File: src/rtl/div32_seq.sv
// div32_seq
//   Sequential restoring divider, one quotient bit per clock. Produces
//   LO = quotient and HI = remainder for the HI/LO register path, with a
//   START/BUSY/DONE handshake so the control unit can stall until the result is valid.
//   SIGNED=1 divides two's-complement operands. The quotient truncates toward
//   zero, and the remainder takes the sign of the dividend.
//
//   State   | meaning
//   --------+--------------------------------------------------------------
//   S_IDLE  | waiting for i_start; HI/LO hold the last result
//   S_RUN   | WIDTH shift-subtract iterations on the latched magnitudes
//   S_FIN   | sign fix-up, write HI/LO/DIVZ, pulse DONE
//
// Ports
//   i_clk    clock, rising edge
//   i_rst    asynchronous reset, active high
//   i_start  request, sampled only in S_IDLE
//   i_a      dividend, sampled with i_start
//   i_b      divisor, sampled with i_start
//   o_hi     remainder (registered)
//   o_lo     quotient (registered)
//   o_busy   high in S_RUN and S_FIN
//   o_done   one-cycle pulse, o_hi/o_lo/o_divz valid
//   o_divz   divide-by-zero flag, registered with o_done

module div32_seq #(
    parameter int WIDTH  = 32,
    parameter bit SIGNED = 1'b1
) (
    input  logic             i_clk,
    input  logic             i_rst,
    input  logic             i_start,
    input  logic [WIDTH-1:0] i_a,
    input  logic [WIDTH-1:0] i_b,
    output logic [WIDTH-1:0] o_hi,
    output logic [WIDTH-1:0] o_lo,
    output logic             o_busy,
    output logic             o_done,
    output logic             o_divz
);

    localparam int CW = $clog2(WIDTH + 1);

    typedef enum logic [1:0] {
        S_IDLE = 2'd0,
        S_RUN  = 2'd1,
        S_FIN  = 2'd2
    } state_t;

    state_t r_state;
    state_t w_state_nxt;

    logic [WIDTH-1:0] r_rem;
    logic [WIDTH-1:0] r_quo;
    logic [WIDTH-1:0] r_div;
    logic [CW-1:0]    r_cnt;
    logic             r_neg_q;
    logic             r_neg_r;
    logic             r_divz;

    logic             w_a_neg;
    logic             w_b_neg;
    logic [WIDTH-1:0] w_a_mag;
    logic [WIDTH-1:0] w_b_mag;
    logic [WIDTH:0]   w_shift;
    logic             w_ge;
    logic [WIDTH-1:0] w_rem_nxt;
    logic [WIDTH-1:0] w_q_final;
    logic [WIDTH-1:0] w_r_final;

    // The magnitude of -2^(WIDTH-1) wraps to itself, which is still correct
    // when the result is read as an unsigned WIDTH-bit number.
    assign w_a_neg = SIGNED & i_a[WIDTH-1];
    assign w_b_neg = SIGNED & i_b[WIDTH-1];
    assign w_a_mag = w_a_neg ? -i_a : i_a;
    assign w_b_mag = w_b_neg ? -i_b : i_b;

    // The shifted partial remainder needs WIDTH+1 bits. After a subtraction the
    // result is below the divisor, so only WIDTH bits are kept.
    assign w_shift   = {r_rem, r_quo[WIDTH-1]};
    assign w_ge      = (w_shift >= {1'b0, r_div});
    assign w_rem_nxt = w_ge ? (w_shift[WIDTH-1:0] - r_div) : w_shift[WIDTH-1:0];

    assign w_q_final = r_neg_q ? -r_quo : r_quo;
    // For a zero divisor every step subtracts nothing, so the remainder is |A|.
    // After the sign fix it equals A as sampled.
    assign w_r_final = r_neg_r ? -r_rem : r_rem;

    assign o_busy = (r_state != S_IDLE);

    always_ff @(posedge i_clk or posedge i_rst) begin
        if (i_rst) begin
            r_state <= S_IDLE;
        end else begin
            r_state <= w_state_nxt;
        end
    end

    always_comb begin
        w_state_nxt = r_state;
        case (r_state)
            S_IDLE:  if (i_start) w_state_nxt = S_RUN;
            S_RUN:   if (r_cnt == CW'(1)) w_state_nxt = S_FIN;
            S_FIN:   w_state_nxt = S_IDLE;
            default: w_state_nxt = S_IDLE;
        endcase
    end

    always_ff @(posedge i_clk or posedge i_rst) begin
        if (i_rst) begin
            r_rem   <= '0;
            r_quo   <= '0;
            r_div   <= '0;
            r_cnt   <= '0;
            r_neg_q <= 1'b0;
            r_neg_r <= 1'b0;
            r_divz  <= 1'b0;
            o_hi    <= '0;
            o_lo    <= '0;
            o_done  <= 1'b0;
            o_divz  <= 1'b0;
        end else begin
            o_done <= 1'b0;
            case (r_state)
                S_IDLE: begin
                    if (i_start) begin
                        r_rem   <= '0;
                        r_quo   <= w_a_mag;
                        r_div   <= w_b_mag;
                        r_neg_q <= w_a_neg ^ w_b_neg;
                        r_neg_r <= w_a_neg;
                        r_divz  <= (i_b == '0);
                        r_cnt   <= CW'(WIDTH);
                    end
                end
                S_RUN: begin
                    r_rem <= w_rem_nxt;
                    r_quo <= {r_quo[WIDTH-2:0], w_ge};
                    r_cnt <= r_cnt - CW'(1);
                end
                S_FIN: begin
                    o_lo   <= r_divz ? '1 : w_q_final;
                    o_hi   <= w_r_final;
                    o_divz <= r_divz;
                    o_done <= 1'b1;
                end
                default: ;
            endcase
        end
    end

endmodule

File: config.mk
export PLATFORM = ihp-sg13g2
export DESIGN_NAME = div32_seq
export DESIGN_NICKNAME = d
export VERILOG_FILES = /design/src/rtl/div32_seq.sv
export SDC_FILE = /design/constraint.sdc
export NUM_CORES = 1
export LEC_CHECK = 0
export BUFFER_PORTS_ARGS = -buffer_cell sg13g2_buf_1
export CORE_MARGIN = 25
export CORE_UTILIZATION = 56
export DETAILED_ROUTE_END_ITERATION = 6
export GPL_TIMING_DRIVEN = 0
export PLACE_DENSITY = 0.79
export SYNTH_ARGS = -nofsm -noshare
export SYNTH_HDL_FRONTEND = slang
export SYNTH_SLANG_ARGS = --single-unit
export TNS_END_PERCENT = 30
File: constraint.sdc
create_clock -name i_clk -period 5.4 [get_ports i_clk]
set_input_delay 1.08 -clock i_clk [delete_from_list [all_inputs] [get_ports i_clk]]
set_output_delay 1.08 -clock i_clk [all_outputs]
set_load 0.03 [all_outputs]
==> results by group, run 1 <==
Synthesis
  • Synth Register Bits: 173
  • Avg Inst Size Synth: 14.6 sq um
  • Synthesized area: 20400 sq um
  • Sequential cell area fraction in the yosys report: 41.6%
  • Post-Synthesis Cells: 1398
  • Net Count, Synth: 1465
  • Synth cell types: 30
  • Synth Warn #: 1
  • Main synth FF type: dfrbpq_1

Placed design
  • Placed insts: 1625
  • HPWL Detailed: 38.0 mm
  • Buffers on Ports: 131
  • Placer Congestion: 0.529

Job
  • Max-Cap Viols: 0

Worst setup path
  • Slowest library cell on the worst path: or4_1
  • R2R depth: 17
  • Crit path DAT: 3400 ps
  • Critical path endpoint category: flop
  • CP bufs+invs: 3
  • CP required: 5640 ps
  • CP top delay family: simple AND/OR/NAND/NOR gates
  • Startpoint types: input pin
  • CP Depth: 15
  • Crit-path max FO: 6
  • Crit-path max cell delay: 240 ps
  • Crit-path cells: buf_1, nor4_2, nor2b_1, nand4_1, or3_1, buf_1, or4_1, buf_2, or4_1, nor3_1, nand2b_1, or3_1, nand2_1, xor2_1, a21oi_1
  • WS Path Type: in -> reg

Clock tree
  • Post-cts sizing count: 0
  • CTS Hold Bufs: 0
  • Root Buffer: buf_8
  • CTS clk-pin slew, worst paths: 30 ps
  • Clock sinks: 173
  • TritonCTS clock tree: done
  • Num CTS Buffers: 49
  • Longest Clk Path Bufs: 3
  • Clock insertion delay at the later pin of the skew report: 370 ps
  • H-Tree Depth: 5
  • Setup Buffers After CTS: 0

STA
  • Worst-margin pin slew: 361 ps
  • Fmax: 316 MHz
  • Final setup viols: 0
  • Min cycle time layout: 3170 ps
  • Slew Limit Headroom: 85.6%
  • Slew Viols, Final: 0
  • Hold Fails Final Rpt: 0
  • Tcrit/Tclk final: 58.7%
  • Worst clock skew: 8.57 ps
  • RSZ-0062 raised after global routing: false
  • Max-fanout violation count: 1
  • WHS: 276 ps

Die
  • Core ar.: 35900 sq um
  • Die width: 241 um
  • Die ar.: 57900 sq um
  • DIE HEIGHT: 241 um
  • N_taps: 0
  • Effective utilization at floorplan: 56.7%
  • Rows: 50
  • # IOs: 134

Worst hold path
  • Hold Crit Class: reg -> reg
  • Hold Path Cell Cnt: 2

Run status
  • Status: finished, violations left
  • Failing checks: max-fanout violations

Layout
  • Nets: 1743
  • Layout filler cell count: 1859
  • P&R area growth vs syn: 15.8%
  • Non-Filler Instances: 1687
  • Fin util: 65.6%
  • Antenna cell count: 0
  • Layout cell share with drive strength beyond 1: 4.62%

Route
  • DRT antenna net count: 0
  • Total number of vias: 10800
  • Initial DRC Count: 818
  • Final WL: 48.2 mm
  • 1st-pass router iterations: 4
  • Avg WL per Cell: 28.6 um
  • Remaining DRCs: 0
  • Via density: 6.42

GRT
  • First-pass GRT wire length: 74.0 mm
  • Largest net degree at the start of global routing: 17
  • Vias in the first global route: 10600
  • Initial antenna violation count: 0
  • Gr usage total: 11.0%
  • Gr ovfl total: 0

Power and ir drop
  • Power after layout: 7.42 mW
  • Leakage: 901 nW
  • Peak supply drop: 7170 uV
  • Power Dens Cells: 314 nW/um^2
-- synth_stat cells, types with 5 or more instances --
cell,n,share of area [%]
buf_2,16,0.71
and4_1,5,0.36
nor2_1,45,1.6
nand4_1,8,0.43
a21oi_1,42,1.9
buf_4,6,0.43
xnor2_1,95,6.8
or4_1,17,1.2
nand3_1,27,1.2
nor4_2,6,0.64
o21ai_1,209,9.3
and3_1,6,0.37
or3_1,16,1.0
xor2_1,87,6.2
mux2_1,7,0.62
nand2_1,186,6.6
a221oi_1,12,0.86
dfrbpq_1,173,42
nor2b_1,42,1.9
or2_1,22,0.98
buf_1,100,3.6
a21o_1,10,0.62
nor3_1,41,1.8
nand3b_1,10,0.62
nand2b_1,43,1.9
nor4_1,14,0.75
inv_1,79,2.1
and2_1,11,0.49
a22oi_1,62,3.3
-- worst reg2reg max path: cells and delay by family, from the launching register on --
family	cells	stage delay (ps)
buffers and inverters	5	790
xor gates and xnor gates	2	260
AOI/OAI and AO/OA	7	1050
and+or+nand+nor	3	380
DFF	1	170
-- registers in the layout, indices dropped and copies added (netlist names) --
name,flops
r_quo,32
r_cnt,6
o_done,1
o_hi,32
r_neg_q,1
r_rem,32
r_divz,1
r_div,32
r_neg_r,1
o_lo,32
o_divz,1
r_state,2
-- layout make-up --
class	instances	area, sq um	share of cell area, %
buffer	122	958	4.06
clock buffer	49	1500	6.38
clock inverter	13	70.8	0.300
inverter	79	430	1.82
multi-input combinational	1024	10500	44.5
sequential	173	8480	35.9
timing repair buffer	227	1650	6.99
-- final timing paths --
kind,from,endpoint,slack [ps]
setup / recovery,i_a[0],r_quo[30]$_DFFE_PP0P_,2230
hold / removal,o_hi[24]$_DFFE_PP0P_,o_hi[24]$_DFFE_PP0P_,280
setup reg to reg,r_rem[8]$_DFFE_PP0P_,r_rem[4]$_DFFE_PP0P_,2600
hold reg to reg,o_hi[24]$_DFFE_PP0P_,o_hi[24]$_DFFE_PP0P_,280
max in group asynchronous,i_rst,r_state[0]$_DFFE_PP0P_,3290
min in group asynchronous,i_rst,r_div[29]$_DFFE_PP0P_,1310
-- routing by layer --
layer / track usage (%) / vias to the layer above / wire, um
Metal5: 0 / - / 72
Metal2: 26.6 / 4959 / 23700
Metal4: 0.606 / 8 / 2900
Metal3: 17.6 / 450 / 21600
Metal1: - / 5417 / -
-- metrics by stage --
stage / TNS (ps) / instance area [sq um] / setup WS, ps
floorplan: 0 / 20400 / 1170
global placement: -949 / 21300 / -42.4
detailed placement: 0 / 22000 / 1870
CTS: 0 / 23600 / 2260
global route: 0 / 23600 / 2090
finish: 0 / 23600 / 2230
-- cells by family after synthesis --
| logic type | count (synthesis) | synth area share (%) |
|---|---|---|
| AND/OR/NAND/NOR | 500 | 22.0 |
| AO/OA/AOI/OAI | 335 | 16.0 |
| buffers and inverters | 201 | 6.82 |
| XOR/XNOR | 182 | 13.0 |
| flip-flops | 173 | 41.6 |
| multiplexers | 7 | 0.624 |
-- power breakdown --
part / total, mW / internal, mW / switching (mW)
sequential: 2.83 / 2.61 / 0.224
clock: 1.32 / 0.886 / 0.432
combinational: 3.27 / 1.32 / 1.94
total: 7.42 / 4.81 / 2.60
-- placed cells by master, fill, tap and decap left out, drive strengths merged, types with 20 or more instances in the layout --
| master | synthesis | layout |
|---|---|---|
| a21oi | 42 | 42 |
| a22oi | 62 | 62 |
| buf | 122 | 398 |
| dfrbpq | 173 | 173 |
| inv | 79 | 92 |
| nand2 | 186 | 186 |
| nand2b | 43 | 43 |
| nand3 | 27 | 27 |
| nor2 | 45 | 45 |
| nor2b | 42 | 42 |
| nor3 | 42 | 42 |
| nor4 | 20 | 20 |
| o21ai | 209 | 209 |
| or2 | 22 | 22 |
| xnor2 | 95 | 95 |
| xor2 | 87 | 87 |
No activity file was read; power rests on OpenSTA's default activity.
==> run 2: changes to the inputs <==
Clock period 5.4 ns to 3 ns, I/O delays scaled along.
==> run 2 against run 1 <==
  * The run still ends with max-fanout violations unresolved
  * Worst setup slack worse by 2000 ps
  * Critical endpoint is now r_rem[21]$_DFFE_PP0P_
  * Largest cell class unchanged
  * Sequential cell count unchanged
  * First-iteration DRC count is 5.3% higher
  * Cell area is essentially flat
  * Combinational power grew 80%
  * Largest power group unchanged
  * Critical path type is now reg -> reg
  * Final cell count barely moved
  * Core utilization about the same
  * Register-to-register slack got worse by 2400 ps
  * Power grew 80%
  * Die area stayed put
  * Hold slack improved by 1.6 ps
==> results by group, run 2 (synthesis results as in run 1) <==
Run status
  • Status: finished, violations left
  • Failing checks: max-fanout violations

Route
  • Metal2 Routed Length: 23.8 mm
  • Final WL: 48.9 mm
  • Metal3 routed WL: 21.8 mm
  • DRT antenna net count: 0
  • Avg WL per Cell: 29.0 um
  • Remaining DRCs: 0
  • Total number of vias: 10900
  • Via density: 6.49
  • 1st-pass router iterations: 5
  • Initial DRC Count: 861
  • Metal4 wire length: 3.20 mm

STA
  • Slew Viols, Final: 0
  • Final setup viols: 0
  • Max-fanout violation count: 1
  • Worst-margin pin slew: 325 ps
  • RSZ-0062 raised after global routing: false
  • Tcrit/Tclk final: 92.7%
  • Fmax: 360 MHz
  • Hold Fails Final Rpt: 0
  • Slew Limit Headroom: 87.0%
  • Min cycle time layout: 2780 ps
  • Worst clock skew: 6.87 ps

Clock tree
  • Longest Clk Path Bufs: 3
  • Clock insertion delay at the later pin of the skew report: 370 ps
  • H-Tree Depth: 5
  • Clock sinks: 173
  • CTS Hold Bufs: 0
  • CTS clk-pin slew, worst paths: 30 ps
  • TritonCTS clock tree: done
  • Num CTS Buffers: 49
  • Root Buffer: buf_8

Worst setup path
  • WS Path Type: reg -> reg
  • CP top delay family: buffers and inverters
  • Reg2reg setup slack: 220 ps
  • Startpoint types: flop
  • Crit path DAT: 3020 ps
  • CP required: 3240 ps
  • Slowest library cell on the worst path: nor4_1
  • CP Depth: 18
  • R2R depth: 18
  • Crit-path max cell delay: 240 ps
  • CP bufs+invs: 6
  • Crit-path max FO: 8
  • Crit-path cells: buf_1, buf_1, nor2b_1, nor4_1, nand2_1, a21oi_1, o21ai_1, a21oi_2, o21ai_1, a22oi_1, buf_2, a21o_1, buf_2, buf_2, buf_1, nand3_1, xnor2_1, o21ai_1
  • Critical path endpoint category: flop

GRT
  • Gr usage total: 11.0%
  • First-pass GRT wire length: 74.3 mm
  • Initial antenna violation count: 0
  • Largest net degree at the start of global routing: 17
  • Gr ovfl total: 0
  • Vias in the first global route: 10600

Power and ir drop
  • Peak supply drop: 10200 uV
  • Power Dens Cells: 567 nW/um^2
  • Leakage: 912 nW
  • Power after layout: 13.4 mW

Layout
  • P&R area growth vs syn: 15.8%
  • Sequential cell area: 8480 sq um
  • Most frequent cells in the layout: buf_1 (325), o21ai_1 (209), nand2_1 (186)
  • Layout filler cell count: 1808
  • Multi-input gate area: 10500 sq um
  • Commonest non-fill, non-tap cell in the layout: buf_1
  • Layout cell share with drive strength beyond 1: 4.80%
  • Antenna cell count: 0
  • Fin util: 65.7%
  • Nets: 1742

Job
  • Max-Cap Viols: 0

Die
  • Die width: 241 um
  • Die ar.: 57900 sq um
  • Core ar.: 35900 sq um
  • # IOs: 134
  • Effective utilization at floorplan: 56.7%
  • N_taps: 0
  • DIE HEIGHT: 241 um
  • Rows: 50

Worst hold path
  • Hold Crit Class: reg -> reg
  • Hold Path Cell Cnt: 2

Placed design
  • Placer Congestion: 0.525
  • HPWL Detailed: 38.5 mm
  • Buffers on Ports: 131
run 2: cell count changes in the layout (fill, tap and decap cells not counted), sizes merged:
cell,before,now
buf,398,397
run 2: area by class of cell:
type | count | share of cell area [%]
repair buffers | 226 | 6.96
multi-input cells | 1024 | 44.5
plain buffers | 122 | 4.06
flip-flops and latches | 173 | 35.9
inverters | 79 | 1.83
clock inverters | 13 | 0.300
clock buffers | 49 | 6.38
run 2: path summary, 6_finish.rpt:
check,startpoint,end
max,r_rem[7]$_DFFE_PP0P_,r_rem[21]$_DFFE_PP0P_
max in group asynchronous,i_rst,r_neg_q$_DFFE_PP0P_
min,o_hi[31]$_DFFE_PP0P_,o_hi[31]$_DFFE_PP0P_
max reg2reg,r_rem[7]$_DFFE_PP0P_,r_rem[21]$_DFFE_PP0P_
min reg2reg,o_hi[31]$_DFFE_PP0P_,o_hi[31]$_DFFE_PP0P_
min in group asynchronous,i_rst,r_rem[24]$_DFFE_PP0P_
run 2: power breakdown:
group	internal [mW]	switching [mW]	total (mW)
sequential	4.69	0.407	5.10
combinational	2.38	3.51	5.90
clock	1.60	0.783	2.38
total	8.67	4.70	13.4
run 2: timing repair:
action                                  4_1_cts  5_1_grt
endpoints found under the setup margin        0       10
gates resized for setup                       0        2
setup buffers                                 0        0
run 2: tightest hold or removal path, delay by kind of cell (launching register included):
kind            cells  cell delay (ps)
simple gates        1               30
compound gates      1               40
flops               1              170
run 2: layer usage:
layer   vias up  part of all wire, %  track usage [%]
Metal1     5428                    -                -
Metal3      448                   44             17.6
Metal4       22                  6.6            0.434
Metal2     5039                   49             27.0
Metal5        -                 0.36           0.0597
run 2: per-stage QoR:
step	TNS, ps	area [sq um]	cells	setup slack, ps	hold WS (ps)
3_5_place_dp	-170	22000	1624	-65.4	275
6_report	0	23600	1686	220	277
4_1_cts	0	23600	1686	229	282
5_1_grt	0	23600	1686	49.2	295
2_1_floorplan	0	20400	1398	453	280
3_3_place_gp	-77.3	21300	1529	-15.8	271
==> run 3: changes to the inputs <==
Clock period 3 ns to 2.8 ns, I/O delays scaled along.
==> run 3 against run 2 <==
  * The flow still finishes with violations (max-fanout violations)
  * Combinational power is 7.3% higher
  * Highest routed layer unchanged
  * Die area stayed put
  * Clock power grew 8%
  * Global-route usage did not move
  * Cell area about the same
  * Clock skew up 1.8 ps
  * First-iteration DRC count decreased by 2.3%
  * Hold slack hardly changed
  * Critical path depth shrank 3
==> results by group, run 3 (synthesis results as in run 1) <==
Run status
  • Status: finished, violations left
  • Failing checks: max-fanout violations

Route
  • Initial DRC Count: 841
  • Final WL: 48.9 mm
  • 1st-pass router iterations: 6
  • Total number of vias: 10900
  • Avg WL per Cell: 29.0 um
  • Remaining DRCs: 0
  • Via density: 6.46
  • DRT antenna net count: 0

Worst setup path
  • Critical path endpoint category: flop
  • CP required: 3050 ps
  • Crit-path max cell delay: 250 ps
  • WS Path Type: in -> reg
  • CP bufs+invs: 3
  • Crit path DAT: 2910 ps
  • CP top delay family: simple AND/OR/NAND/NOR gates
  • Crit-path cells: buf_1, or3_1, buf_2, or4_1, nor4_2, nand2b_1, or4_1, or4_1, buf_1, or4_1, or3_1, or3_1, nand2_1, xor2_1, o21ai_1
  • Crit path top cell by count: or4_1
  • Slowest library cell on the worst path: or4_1
  • Startpoint types: input pin
  • Crit-path max FO: 6

Layout
  • Nets: 1743
  • Non-Filler Instances: 1687
  • P&R area growth vs syn: 15.9%
  • Commonest non-fill, non-tap cell in the layout: buf_1
  • Antenna cell count: 0
  • Most frequent cells in the layout: buf_1 (323), o21ai_1 (209), nand2_1 (186)
  • Layout cell share with drive strength beyond 1: 5.10%
  • Layout filler cell count: 1806

GRT
  • Initial antenna violation count: 0
  • Largest net degree at the start of global routing: 17
  • Gr usage total: 11.0%
  • Gr ovfl total: 0
  • First-pass GRT wire length: 74.3 mm
  • Vias in the first global route: 10600

Die
  • DIE HEIGHT: 241 um
  • Effective utilization at floorplan: 56.7%
  • Rows: 50
  • Die width: 241 um
  • N_taps: 0
  • # IOs: 134
  • Core ar.: 35900 sq um
  • Die ar.: 57900 sq um

Clock tree
  • TritonCTS clock tree: done
  • Clock insertion delay at the later pin of the skew report: 380 ps
  • Root Buffer: buf_8
  • CTS Hold Bufs: 0
  • Clock sinks: 173
  • Longest Clk Path Bufs: 3
  • CTS clk-pin slew, worst paths: 30 ps
  • H-Tree Depth: 5
  • Num CTS Buffers: 49

STA
  • Setup TNS Final: 0 ps
  • Max-fanout violation count: 1
  • Worst-margin pin slew: 313 ps
  • Slew Limit Headroom: 87.5%
  • Final setup viols: 0
  • Hold Fails Final Rpt: 0
  • Tcrit/Tclk final: 95.0%
  • Min cycle time layout: 2660 ps
  • Slew Viols, Final: 0
  • Worst clock skew: 8.65 ps
  • Fmax: 376 MHz
  • WHS: 277 ps

Power and ir drop
  • Peak supply drop: 11000 uV
  • Power Dens Cells: 608 nW/um^2
  • Leakage: 911 nW

Worst hold path
  • Hold Crit Class: reg -> reg

Job
  • Max-Cap Viols: 0

Placed design
  • Placed insts: 1624
  • HPWL Detailed: 38.5 mm
  • Buffers on Ports: 131
  • Placer Congestion: 0.525
run 3: cell count changes in the layout (fill, tap and decap cells not counted), sizes merged:
| cell | change |
|---|---|
| buf | +1 |
run 3: final timing paths:
kind                            slack [ps]  cells after the start                     to                  from
worst max-delay path                   140                     15  r_div[30]$_DFFE_PP0P_                i_b[0]
worst min-delay path                   280                      2   o_hi[31]$_DFFE_PP0P_  o_hi[31]$_DFFE_PP0P_
worst max register to register         170                     18  r_rem[21]$_DFFE_PP0P_  r_rem[7]$_DFFE_PP0P_
worst min register to register         280                      2   o_hi[31]$_DFFE_PP0P_  o_hi[31]$_DFFE_PP0P_
max in group asynchronous             1290                      7   r_cnt[0]$_DFFE_PP0P_                 i_rst
min in group asynchronous              790                      4  r_rem[25]$_DFFE_PP0P_                 i_rst
run 3: stage by stage:
| step | util (%) | worst slack, ps | area (sq um) | power [mW] |
|---|---|---|---|---|
| after floorplan | - | 293 | 20400 | 10.1 |
| after global placement | 59.3 | -176 | 21300 | 11.3 |
| after detailed placement | 61.2 | -225 | 22000 | 11.7 |
| after CTS | 65.6 | 29.0 | 23600 | 14.2 |
| after global routing | 65.7 | -8.07 | 23600 | 15.1 |
| final | 65.7 | 139 | 23600 | 14.3 |
run 3: area by class of cell:
type | count | area [sq um] | share of cell area [%]
multi-input combinational | 1024 | 10500 | 44.5
buffer | 122 | 958 | 4.06
sequential | 173 | 8480 | 35.9
clock inverter | 13 | 70.8 | 0.300
inverter | 79 | 432 | 1.83
timing repair buffer | 227 | 1650 | 7.01
clock buffer | 49 | 1500 | 6.37
run 3: power breakdown:
part,internal [mW],switching (mW),total (mW)
combinational,2.56,3.77,6.33
sequential,5.03,0.433,5.46
clock,1.71,0.846,2.56
run 3: timing repair:
action	in CTS	in global routing
setup buffers	0	1
endpoints found under the setup margin	0	22
gates resized for setup	0	7
run 3: worst reg2reg max path, delay by kind of cell (launching register included):
kind                   cells  stage delay (ps)
AND/OR/NAND/NOR            4              530
XOR/XNOR                   1              130
buffers and inverters      6              820
flip-flops                 1              170
AO/OA/AOI/OAI              7              850
run 3: metal layers:
layer   vias up  track usage, %  routed length, um
Metal1     5425               -                  -
Metal2     4986            27.0              23600
Metal3      471            17.6              21700
Metal4       24           0.434               3310
Metal5        -          0.0597                212
